**src/rtl/cpu_ctrl_pkg.sv**
```systemverilog
// ============================================================================
// Module : cpu_ctrl_pkg
// Brief  : Shared encodings for the RV32I multicycle controller and datapath.
// Rev    : 1.0 - initial release
// ============================================================================
`default_nettype none

package cpu_ctrl_pkg;

    typedef enum logic [2:0] {
        ST_FETCH  = 3'd0,
        ST_DECODE = 3'd1,
        ST_EXEC   = 3'd2,
        ST_MEM    = 3'd3,
        ST_WB     = 3'd4,
        ST_TRAP   = 3'd5
    } state_t;

    localparam logic [6:0] OP_RTYPE  = 7'b0110011;
    localparam logic [6:0] OP_IALU   = 7'b0010011;
    localparam logic [6:0] OP_LUI    = 7'b0110111;
    localparam logic [6:0] OP_AUIPC  = 7'b0010111;
    localparam logic [6:0] OP_LOAD   = 7'b0000011;
    localparam logic [6:0] OP_STORE  = 7'b0100011;
    localparam logic [6:0] OP_BRANCH = 7'b1100011;
    localparam logic [6:0] OP_JAL    = 7'b1101111;
    localparam logic [6:0] OP_JALR   = 7'b1100111;

    localparam logic [2:0] IMM_I = 3'd0;
    localparam logic [2:0] IMM_S = 3'd1;
    localparam logic [2:0] IMM_B = 3'd2;
    localparam logic [2:0] IMM_U = 3'd3;
    localparam logic [2:0] IMM_J = 3'd4;

    localparam logic [1:0] SRCA_RS1  = 2'd0;
    localparam logic [1:0] SRCA_PC   = 2'd1;
    localparam logic [1:0] SRCA_ZERO = 2'd2;

    localparam logic [1:0] SRCB_RS2  = 2'd0;
    localparam logic [1:0] SRCB_IMM  = 2'd1;
    localparam logic [1:0] SRCB_FOUR = 2'd2;

    localparam logic [1:0] ALU_ADD   = 2'd0;
    localparam logic [1:0] ALU_SUB   = 2'd1;
    localparam logic [1:0] ALU_FUNCT = 2'd2;

    localparam logic [1:0] WB_ALU  = 2'd0;
    localparam logic [1:0] WB_MEM  = 2'd1;
    localparam logic [1:0] WB_LINK = 2'd2;

    function automatic logic is_known_op(input logic [6:0] op);
        case (op)
            OP_RTYPE, OP_IALU, OP_LUI, OP_AUIPC, OP_LOAD,
            OP_STORE, OP_BRANCH, OP_JAL, OP_JALR: is_known_op = 1'b1;
            default:                              is_known_op = 1'b0;
        endcase
    endfunction

endpackage

`default_nettype wire

```
**src/rtl/branch_cond.sv**
```systemverilog
// ============================================================================
// Module : branch_cond
// Brief  : Branch outcome from funct3 and ALU rs1-rs2 flags.
// Rev    : 1.0 - initial release
// ============================================================================
`default_nettype none

module branch_cond (
    input  logic [2:0] i_funct3,
    input  logic       i_zero,
    input  logic       i_lt,
    input  logic       i_ltu,
    output logic       o_taken,
    output logic       o_invalid
);

    always_comb begin
        o_taken   = 1'b0;
        o_invalid = 1'b0;
        case (i_funct3)
            3'b000:  o_taken = i_zero;
            3'b001:  o_taken = !i_zero;
            3'b100:  o_taken = i_lt;
            3'b101:  o_taken = !i_lt;
            3'b110:  o_taken = i_ltu;
            3'b111:  o_taken = !i_ltu;
            default: o_invalid = 1'b1;
        endcase
    end

endmodule

`default_nettype wire

```
**src/rtl/multicycle_ctrl.sv**
```systemverilog
// ============================================================================
// Module : multicycle_ctrl
// Brief  : RV32I multicycle control FSM (fetch/decode/exec/mem/wb/trap).
// Rev    : 1.0 - initial release
// ============================================================================
`default_nettype none

module multicycle_ctrl
    import cpu_ctrl_pkg::*;
(
    input  logic        clk,
    input  logic        rst,
    input  logic [6:0]  opcode,
    input  logic [2:0]  funct3,
    input  logic        alu_zero,
    input  logic        alu_lt,
    input  logic        alu_ltu,
    input  logic        mem_ready,
    output logic        mem_req,
    output logic        mem_we,
    output logic        iord,
    output logic        ir_we,
    output logic        pc_we,
    output logic        reg_we,
    output logic        pc_src,
    output logic [2:0]  imm_sel,
    output logic [1:0]  alu_src_a,
    output logic [1:0]  alu_src_b,
    output logic [1:0]  alu_op,
    output logic [1:0]  wb_sel,
    output logic        illegal,
    output logic [31:0] instret
);

    state_t      r_state;
    logic [31:0] r_instret;
    state_t      w_next;
    logic        w_retire;
    logic        w_taken;
    logic        w_br_invalid;
    logic [2:0]  w_imm_sel;
    logic [1:0]  w_src_a;
    logic [1:0]  w_src_b;
    logic [1:0]  w_alu_op;
    logic        w_is_load;
    logic        w_is_store;
    logic        w_is_branch;
    logic        w_is_jump;

    branch_cond u_branch_cond (
        .i_funct3  (funct3),
        .i_zero    (alu_zero),
        .i_lt      (alu_lt),
        .i_ltu     (alu_ltu),
        .o_taken   (w_taken),
        .o_invalid (w_br_invalid)
    );

    assign w_is_load   = (opcode == OP_LOAD);
    assign w_is_store  = (opcode == OP_STORE);
    assign w_is_branch = (opcode == OP_BRANCH);
    assign w_is_jump   = (opcode == OP_JAL) || (opcode == OP_JALR);

    // Selects are held from EXEC through MEM/WB so the ALU result stays valid.
    always_comb begin
        w_imm_sel = IMM_I;
        w_src_a   = SRCA_RS1;
        w_src_b   = SRCB_IMM;
        w_alu_op  = ALU_ADD;
        case (opcode)
            OP_RTYPE:  begin w_src_b = SRCB_RS2; w_alu_op = ALU_FUNCT; end
            OP_IALU:   w_alu_op = ALU_FUNCT;
            OP_LUI:    begin w_imm_sel = IMM_U; w_src_a = SRCA_ZERO; end
            OP_AUIPC:  begin w_imm_sel = IMM_U; w_src_a = SRCA_PC; end
            OP_STORE:  w_imm_sel = IMM_S;
            OP_BRANCH: begin w_imm_sel = IMM_B; w_src_a = SRCA_PC; end
            OP_JAL:    begin w_imm_sel = IMM_J; w_src_a = SRCA_PC; end
            default:   ;
        endcase
    end

    always_comb begin
        w_next    = r_state;
        w_retire  = 1'b0;
        mem_req   = 1'b0;
        mem_we    = 1'b0;
        iord      = 1'b0;
        ir_we     = 1'b0;
        pc_we     = 1'b0;
        reg_we    = 1'b0;
        pc_src    = 1'b0;
        imm_sel   = IMM_I;
        alu_src_a = SRCA_RS1;
        alu_src_b = SRCB_RS2;
        alu_op    = ALU_ADD;
        wb_sel    = WB_ALU;
        illegal   = 1'b0;
        case (r_state)
            ST_FETCH: begin
                mem_req   = 1'b1;
                alu_src_a = SRCA_PC;
                alu_src_b = SRCB_FOUR;
                if (mem_ready) begin
                    ir_we  = 1'b1;
                    pc_we  = 1'b1;
                    w_next = ST_DECODE;
                end
            end
            ST_DECODE: begin
                w_next = is_known_op(opcode) ? ST_EXEC : ST_TRAP;
            end
            ST_EXEC: begin
                imm_sel   = w_imm_sel;
                alu_src_a = w_src_a;
                alu_src_b = w_src_b;
                alu_op    = w_alu_op;
                if (w_is_branch) begin
                    if (w_br_invalid) begin
                        w_next = ST_TRAP;
                    end else begin
                        pc_we    = w_taken;
                        pc_src   = w_taken;
                        w_retire = 1'b1;
                        w_next   = ST_FETCH;
                    end
                end else if (w_is_jump) begin
                    pc_we  = 1'b1;
                    pc_src = 1'b1;
                    w_next = ST_WB;
                end else if (w_is_load || w_is_store) begin
                    w_next = ST_MEM;
                end else begin
                    w_next = ST_WB;
                end
            end
            ST_MEM: begin
                imm_sel   = w_imm_sel;
                alu_src_a = w_src_a;
                alu_src_b = w_src_b;
                alu_op    = w_alu_op;
                mem_req   = 1'b1;
                iord      = 1'b1;
                mem_we    = w_is_store;
                if (mem_ready) begin
                    w_next   = w_is_store ? ST_FETCH : ST_WB;
                    w_retire = w_is_store;
                end
            end
            ST_WB: begin
                imm_sel   = w_imm_sel;
                alu_src_a = w_src_a;
                alu_src_b = w_src_b;
                alu_op    = w_alu_op;
                reg_we    = 1'b1;
                wb_sel    = w_is_load ? WB_MEM : (w_is_jump ? WB_LINK : WB_ALU);
                w_retire  = 1'b1;
                w_next    = ST_FETCH;
            end
            ST_TRAP: illegal = 1'b1;
            default: w_next = ST_FETCH;
        endcase
        // Reset must silence the bus instantly, not at the next edge.
        if (rst) begin
            w_retire  = 1'b0;
            mem_req   = 1'b0;
            mem_we    = 1'b0;
            iord      = 1'b0;
            ir_we     = 1'b0;
            pc_we     = 1'b0;
            reg_we    = 1'b0;
            pc_src    = 1'b0;
            imm_sel   = 3'd0;
            alu_src_a = 2'd0;
            alu_src_b = 2'd0;
            alu_op    = 2'd0;
            wb_sel    = 2'd0;
            illegal   = 1'b0;
        end
    end

    always_ff @(posedge clk or posedge rst) begin
        if (rst) begin
            r_state   <= ST_FETCH;
            r_instret <= 32'd0;
        end else begin
            r_state <= w_next;
            if (w_retire) begin
                r_instret <= r_instret + 32'd1;
            end
        end
    end

    assign instret = r_instret;

endmodule

`default_nettype wire

```
**config.mk**
```make
export PLATFORM = ihp-sg13g2
export DESIGN_NAME = multicycle_ctrl
export DESIGN_NICKNAME = d
export VERILOG_FILES = /design/src/rtl/cpu_ctrl_pkg.sv /design/src/rtl/branch_cond.sv /design/src/rtl/multicycle_ctrl.sv
export SDC_FILE = /design/constraint.sdc
export NUM_CORES = 1
export LEC_CHECK = 0
export ABC_AREA = 1
export BUFFER_PORTS_ARGS = -buffer_cell sg13g2_buf_2
export CORE_MARGIN = 20
export CORE_UTILIZATION = 50
export CTS_CLUSTER_SIZE = 5
export DETAILED_ROUTE_END_ITERATION = 16
export GPL_TIMING_DRIVEN = 0
export HOLD_SLACK_MARGIN = 0.02
export PLACE_DENSITY_LB_ADDON = 0.3
export SYNTH_ARGS = -nofsm -noshare
export SYNTH_HDL_FRONTEND = slang
export SYNTH_HIERARCHICAL = 1
export SYNTH_SLANG_ARGS = --single-unit
export TNS_END_PERCENT = 20
```
**constraint.sdc**
```tcl
create_clock -name clk -period 2.7 [get_ports clk]
set_input_delay 0.675 -clock clk [delete_from_list [all_inputs] [get_ports clk]]
set_output_delay 0.675 -clock clk [all_outputs]
set_load 0.005 [all_outputs]
```
==> results.md, run 1 <==
* Worst endpoint data arrival time at 1860 ps
* Seq/Total Area, Yosys at 44.5%
* Finish-stage setup viols at 0
* Worst slew margin at 87.5%
* Buffers added on ports at 65
* Synth top cells by count: 40 x nand2_1, 35 x dfrbpq_1, 31 x inv_1
* Hold Path Origin: instret[3]$_DFFE_PP0P_
* Final Critical Period at 2530 ps
* Setup TNS at 0 ps
* Reg area at 1710 um2
* Synthesized Nets at 280
* H-Tree Level Count at 3
* First-pass GRT wire length at 12.2 mm
* DP HPWL at 6.19 mm
* Outcome: finished, final reports clean
* Total power at 1320 uW
* # DRC at 0
* Synth area leaders: dfrbpq_1 44%, xnor2_1 8.3%, nand2_1 7.5%
* Syn Inst Count at 264
* Worst vdd ir at 0.00207 V
* WL/cell at 21.5 um
* Row count at 22
* # nets final at 365
* Die extent in x at 128 um
* Final std cells w/o fill at 352
* Final worst setup slack at 169 ps
* P&R area growth vs syn at 21.2%
* Tap Count at 0
* Yosys top cell by area: dfrbpq_1
* Vias in the first global route at 1,978
* Core area at 7260 um2
* Worst Hold Class: reg -> reg
* Share of post-route cells with drive strength above 1 at 31.3%
* Worst Path Required at 2030 ps
* Placed Cells at 338
* CP Max Fanout at 8
* Final hold slack at 286 ps
* Final wirelength at 7.58 mm
* Cell variety after synth at 32
* Root Buffer: buf_4
* Synth warn at 4
* Total track usage at 6.80%
* Setup crit start: rst
* Leakage at 0.182 uW
* Via Count at 1,850
* Setup bufs post-CTS at 0
* Count leader, synth: nand2_1
* Critical Path Slowest Stage Cell: buf_1
* Least-Margin Pin Slew at 313 ps
* CP Capture Type: output pin
* Initial Util at 53.1%
* Synth Cell Area at 3860 um2
* R2R Setup Slk at 1000 ps
* Multi-input gate area at 1860 um2
* Worst path cell trace: buf_2 > inv_1 > buf_1 > buf_1 > buf_1 > a21oi_2 > o21ai_1 > buf_2
* Synthesized area per cell at 14.6 um2
* CTS tree: built
* Avg Vias per Cell at 5.26
* Tcrit/Tclk final at 93.7%
* Post-CTS Resized at 0
* Top cell by count, worst path: buf_1
* CTS buffer count at 9
* Die H at 128 um
* Pwr dens at 282 nW/um2
* DIE AREA at 16,300 um2
* Max-fanout violation count at 0
* Clk slew on worst S/H paths at 40 ps
* Fillers at 409
* Worst skew pair latency at 220 ps
* DRT Pass-1 Iters at 4
* Reg2reg start: r_state[1]$_DFFE_PP0P_
* Fmax at 0.395 GHz
* Ant diodes at 0
* Deepest clock path buffer count at 2
* Largest net degree at the start of global routing at 9
* RSZ-0062 raised after global routing: no
* CTS Sinks at 35
* Max Slew Vio Count at 0
* Max Cap Viol at 0
* Dominant synthesized flop cell: dfrbpq_1
* Hold buffers post-CTS at 0
* Grt ovf at 0
* Worst setup SP type: input pin
* Placement-stage worst setup slack at 79.0 ps
* WS Path Type: in -> out
* Post-synth top area share at 44.5%
* Hold Vio Cnt, Final at 0
* Initial antenna violation count at 0
* DR iter-0 viols at 90
* I/O pin count at 67
* GP Congestion at 0.526
* Synth Register Bits at 35
* Clock skew at 5.80 ps
* Worst path max stage delay at 240 ps
* Final ANT Viol Nets at 0
area by class of cell:
cell class | count | area share (%)
multi-input combinational | 188 | 39.8
sequential | 35 | 36.7
timing repair buffer | 74 | 14.0
inverter | 37 | 4.77
clock buffer | 9 | 2.80
buffer | 3 | 1.16
clock inverter | 5 | 0.582
tie | 1 | 0.155
power breakdown:
group / internal (uW) / switching [uW] / total (uW)
Combinational: 123 / 124 / 247
Sequential: 779 / 45.1 / 824
Clock: 127 / 119 / 247
worst paths after layout:
path | endpoint | cells past startpoint
worst max-delay path | alu_src_a[0] | 8
worst min-delay path | instret[3]$_DFFE_PP0P_ | 1
worst max register to register | instret[10]$_DFFE_PP0P_ | 12
worst min register to register | instret[3]$_DFFE_PP0P_ | 1
max in group asynchronous | instret[1]$_DFFE_PP0P_ | 5
min in group asynchronous | r_state[2]$_DFFE_PP0P_ | 3
critical path, delay by kind of cell:
family	cells	cell delay [ps]
AOI/OAI and AO/OA	2	290
buffers and inverters	6	890
sequential cells by signal, summed over array words and instances (netlist names):
signal / count
r_state: 3
instret: 32
per-stage QoR:
stage,utilization [%],cell area [um2]
global placement,61.2,4450
CTS,64.3,4670
global route,64.3,4670
finish,64.3,4670
floorplan,-,3860
detailed placement,62.1,4510
kinds of logic after synthesis:
family	share of synthesized area, %
simple gates	33.4
buf+inv	7.20
flops	44.5
xor+xnor	10.9
compound gates	3.81
other cells	0.188
layout by cell type, fill, tap and decap left out, drive strengths merged:
master  instances
buf            86
nand2          53
inv            42
dfrbpq         35
nor2           32
xnor2          22
nand3          20
nor3           17
a21oi           8
xor2            7
nand4           7
o21ai           4
nand2b          4
nor2b           3
and2            2
nor4            2
and4            1
nand3b          1
a221oi          1
or2             1
and3            1
a22oi           1
a21o            1
tielo           1
per-layer routing:
metal | track usage (%) | wire, um | vias up
Metal5 | 0 | 0 | -
Metal4 | 0 | 54 | 0
Metal3 | 10.9 | 3350 | 14
Metal2 | 17.1 | 4180 | 787
Metal1 | - | - | 1049
No activity file was read; power rests on OpenSTA's default activity.
==> run 2, diff against run 1 <==
==> constraint.sdc (replaced) <==
create_clock -name clk -period 2.7 [get_ports clk]
set_input_delay 0.675 -clock clk [delete_from_list [all_inputs] [get_ports clk]]
set_output_delay 0.675 -clock clk [all_outputs]
set_load 0.05 [all_outputs]
==> run 2 against run 1 <==
Worst setup slack gained 93 ps; first-iteration DRC count shrank 20%; cell area is essentially flat; clock power is essentially flat; highest routed layer unchanged; cell count is the same; clock-buffer cell count is the same; sequential share of layout area is essentially flat; sequential cell count is the same; die area is the same.
==> results.md, run 2 (synthesis results as in run 1) <==
* Worst Hold Class: reg -> reg
* CTS buffer count at 9
* Share of post-route cells with drive strength above 1 at 31.3%
* Fillers at 394
* Setup bufs post-CTS at 0
* Leakage at 0.184 uW
* Worst skew pair latency at 220 ps
* CTS Sinks at 35
* Final ANT Viol Nets at 0
* Placed Cells at 338
* Post-CTS Resized at 0
* Avg Vias per Cell at 5.24
* Final wirelength at 7.48 mm
* Worst vdd ir at 0.00359 V
* Worst endpoint data arrival time at 1760 ps
* Worst Path Required at 2030 ps
* Initial antenna violation count at 0
* Fmax at 0.410 GHz
* Root Buffer: buf_4
* I/O pin count at 67
* CP Capture Type: output pin
* Max reg flops at 32
* Buffers added on ports at 65
* Max Cap Viol at 0
* Pwr dens at 308 nW/um2
* Initial Util at 53.1%
* R2R depth at 12
* Vias in the first global route at 1,909
* DRT Pass-1 Iters at 4
* # nets final at 365
* GR Util Metal3 at 10.4%
* Worst slew margin at 89.2%
* Critical Path Slowest Stage Cell: buf_1
* Total track usage at 6.61%
* Clock skew at 4.62 ps
* P&R area growth vs syn at 21.1%
* Hold depth at 1
* Tcrit/Tclk final at 90.3%
* Via Count at 1,843
* Row count at 22
* DR iter-0 viols at 72
* Worst path max stage delay at 240 ps
* Final std cells w/o fill at 352
* RSZ-0062 raised after global routing: no
* Setup TNS at 0 ps
* CP Max Fanout at 8
* Commonest non-fill, non-tap cell in the layout: buf_2
* Metal2 usage at 16.8%
* CTS tree: built
* Worst setup SP type: input pin
* WS Path Type: in -> out
* Max-fanout violation count at 0
* Metal4 GRT Util at 0%
* Grt ovf at 0
* WL/cell at 21.3 um
* Tap Count at 0
* Deepest clock path buffer count at 2
* Outcome: finished, final reports clean
* DP HPWL at 6.21 mm
* Hold Vio Cnt, Final at 0
* Least-Margin Pin Slew at 272 ps
* Ant diodes at 0
* DIE AREA at 16,300 um2
* Most frequent cells in the layout: 65 x buf_2, 40 x nand2_1, 35 x inv_1, 35 x dfrbpq_1
* Hold buffers post-CTS at 0
* Die extent in x at 128 um
* Grt peak-use layer: Metal2
* Finish-stage setup viols at 0
* Final Critical Period at 2440 ps
* Worst path cell trace: buf_2 > inv_2 > buf_1 > buf_1 > a21oi_1 > o21ai_1 > buf_2
* H-Tree Level Count at 3
* Core area at 7260 um2
* # DRC at 0
* GP Congestion at 0.527
* Die H at 128 um
* First-pass GRT wire length at 11.9 mm
* Max Slew Vio Count at 0
* Largest net degree at the start of global routing at 9
* Clk slew on worst S/H paths at 40 ps
run 2: metrics by stage:
stage / hold slack [ps] / total power [uW] / instance area [um2] / util (%) / worst slack [ps]
floorplan: 389 / 1090 / 3860 / - / 126
global placement: 278 / 1190 / 4450 / 61.2 / 210
detailed placement: 282 / 1200 / 4510 / 62.1 / 252
CTS: 297 / 1450 / 4670 / 64.3 / 239
global route: 319 / 1500 / 4670 / 64.3 / 136
finish: 292 / 1440 / 4670 / 64.3 / 262
run 2: layer usage:
metal,part of all wire (%),vias to the layer above,routed length [um]
Metal1,-,1043,-
Metal2,54,792,4060
Metal3,45,8,3370
Metal4,0.63,0,47
Metal5,0,-,0
run 2: worst paths after layout:
check / from / endpoint / slack [ps]
max: rst / alu_src_a[0] / 260
min: instret[3]$_DFFE_PP0P_ / instret[3]$_DFFE_PP0P_ / 290
max reg2reg: r_state[1]$_DFFE_PP0P_ / instret[10]$_DFFE_PP0P_ / 1010
min reg2reg: instret[3]$_DFFE_PP0P_ / instret[3]$_DFFE_PP0P_ / 290
max in group asynchronous: rst / instret[24]$_DFFE_PP0P_ / 1500
min in group asynchronous: rst / r_state[0]$_DFFE_PP0P_ / 890
run 2: where the power goes:
part	switching [uW]	internal, uW
clock network	121	127
logic	240	125
registers	46.2	779
run 2: cell type report:
class	count	area (um2)	area share, %
Buffer	3	54.4	1.17
Tie cell	1	7.26	0.155
Inverter	37	225	4.82
Clock inverter	5	27.2	0.583
Timing Repair Buffer	74	655	14.0
Clock buffer	9	131	2.80
Sequential cell	35	1710	36.7
Multi-Input combinational cell	188	1860	39.7
run 2: critical path: cells and delay by family:
family | cells | cell delay, ps
AO/OA/AOI/OAI | 2 | 380
buffers and inverters | 5 | 700
==> run 3, diff against run 2 <==
- CORE_UTILIZATION: 50 -> 54
- CTS_BUF_LIST: unset -> sg13g2_buf_8
==> run 3 against run 2 <==
Worst setup slack gained 180 ps; utilization rose by 7.0 points; critical endpoint is now pc_we; global-route usage rose by 0.65 points; via count rose by 2.4%; clock skew shrank 2.1 ps; largest power group unchanged; cell count did not move; die area shrank 5.1%.
==> results.md, run 3 (synthesis results as in run 1) <==
* Final ANT Viol Nets at 0
* Root Buffer: buf_8
* Worst slew margin at 88.5%
* CP Max Fanout at 5
* Pwr dens at 334 nW/um2
* # DRC at 0
* Worst Path Required at 2030 ps
* Worst Hold Class: reg -> reg
* Initial Util at 57.8%
* Row count at 21
* FF-to-FF End: instret[27]$_DFFE_PP0P_
* Deepest clock path buffer count at 2
* H-Tree Level Count at 3
* CTS Sinks at 35
* WL/cell at 21.6 um
* Outcome: finished, final reports clean
* GP Congestion at 0.547
* R2R depth at 12
* Final Critical Period at 2260 ps
* P&R area growth vs syn at 23.2%
* CTS tree: built
* Worst skew pair latency at 170 ps
* Max Cap Viol at 0
* Max reg flops at 32
* Max Slew Vio Count at 0
* Setup TNS at 0 ps
* Commonest non-fill, non-tap cell in the layout: buf_2
* Setup crit start: opcode[4]
* Core area at 6670 um2
* Total track usage at 7.26%
* DIE AREA at 15,500 um2
* R2R Setup Slk at 940 ps
* Hold buffers post-CTS at 0
* Critical path capture point: pc_we
* Max-fanout violation count at 0
* Share of post-route cells with drive strength above 1 at 31.3%
* DR iter-0 viols at 93
* Setup bufs post-CTS at 0
* Most frequent cells in the layout: 65 x buf_2, 40 x nand2_1, 35 x inv_1, 35 x dfrbpq_1
* Tap Count at 0
* First-pass GRT wire length at 12.8 mm
* WS Path Type: in -> out
* Initial antenna violation count at 0
* Die H at 125 um
* Post-CTS Resized at 0
* Die extent in x at 125 um
* Hold Vio Cnt, Final at 0
* CTS buffer count at 9
* Finish-stage setup viols at 0
* Placed Cells at 338
* Clk slew on worst S/H paths at 30 ps
* DP HPWL at 6.40 mm
* RSZ-0062 raised after global routing: no
* Grt ovf at 0
* Clock skew at 2.54 ps
* Largest net degree at the start of global routing at 9
* Final worst setup slack at 443 ps
* I/O pin count at 67
* Placement-stage worst setup slack at 445 ps
* Least-Margin Pin Slew at 289 ps
* Final std cells w/o fill at 352
* Worst vdd ir at 0.00269 V
* DRT Pass-1 Iters at 4
* Worst endpoint data arrival time at 1580 ps
* Via Count at 1,887
* Final wirelength at 7.62 mm
* # nets final at 365
* Avg Vias per Cell at 5.36
* Worst setup SP type: input pin
* CP Capture Type: output pin
* Fmax at 0.443 GHz
* Leakage at 0.146 uW
* Reg2reg start: r_state[1]$_DFFE_PP0P_
* Tcrit/Tclk final at 83.6%
* Vias in the first global route at 1,991
* Ant diodes at 0
* Buffers added on ports at 65
-- run 3: metrics by stage --
| stage | power, uW | cell area (um2) | util (%) | hold WS, ps |
|---|---|---|---|---|
| 5_1_grt | 1650 | 4750 | 71.3 | 304 |
| 4_1_cts | 1600 | 4750 | 71.3 | 295 |
| 2_1_floorplan | 1090 | 3860 | - | 389 |
| 3_5_place_dp | 1210 | 4510 | 67.7 | 286 |
| 3_3_place_gp | 1190 | 4450 | 66.7 | 281 |
| 6_report | 1590 | 4750 | 71.3 | 288 |
-- run 3: final cells by class --
type                            instances  area (um2)
Buffer                                  3        54.4
Fill cell                             341        1920
Clock inverter                          5        27.2
Multi-Input combinational cell        188        1860
Clock buffer                            9         212
Sequential cell                        35        1710
Timing Repair Buffer                   74         655
Tie cell                                1        7.26
Inverter                               37         225
-- run 3: routing by layer --
metal / vias up / routed length, um / track usage (%)
Metal4: 0 / 128 / 0
Metal2: 805 / 4350 / 19.7
Metal3: 35 / 3140 / 10.5
Metal1: 1047 / - / -
Metal5: - / 0 / 0
-- run 3: worst min path at each step --
stage	start	end	slack [ps]	depth (start not counted)
after detailed placement	instret[30]$_DFFE_PP0P_	instret[30]$_DFFE_PP0P_	290	1
final	instret[4]$_DFFE_PP0P_	instret[4]$_DFFE_PP0P_	290	1
after global routing	instret[4]$_DFFE_PP0P_	instret[4]$_DFFE_PP0P_	300	1
after global placement	instret[4]$_DFFE_PP0P_	instret[4]$_DFFE_PP0P_	280	1
after CTS	instret[22]$_DFFE_PP0P_	instret[22]$_DFFE_PP0P_	290	2
after floorplan	r_state[2]$_DFFE_PP0P_	r_state[1]$_DFFE_PP0P_	390	3
-- run 3: critical path: stages --
cell	delay (ps)
buf_2	70
inv_4	30
nand3_1	100
nor2_2	140
nand2b_1	110
nor2_1	90
nand2_1	60
o21ai_1	50
or2_1	100
buf_2	140
-- run 3: where the power goes --
| group | internal [uW] | switching, uW | total (uW) |
|---|---|---|---|
| combinational | 125 | 245 | 370 |
| clock | 250 | 142 | 391 |
| sequential | 781 | 46.8 | 828 |
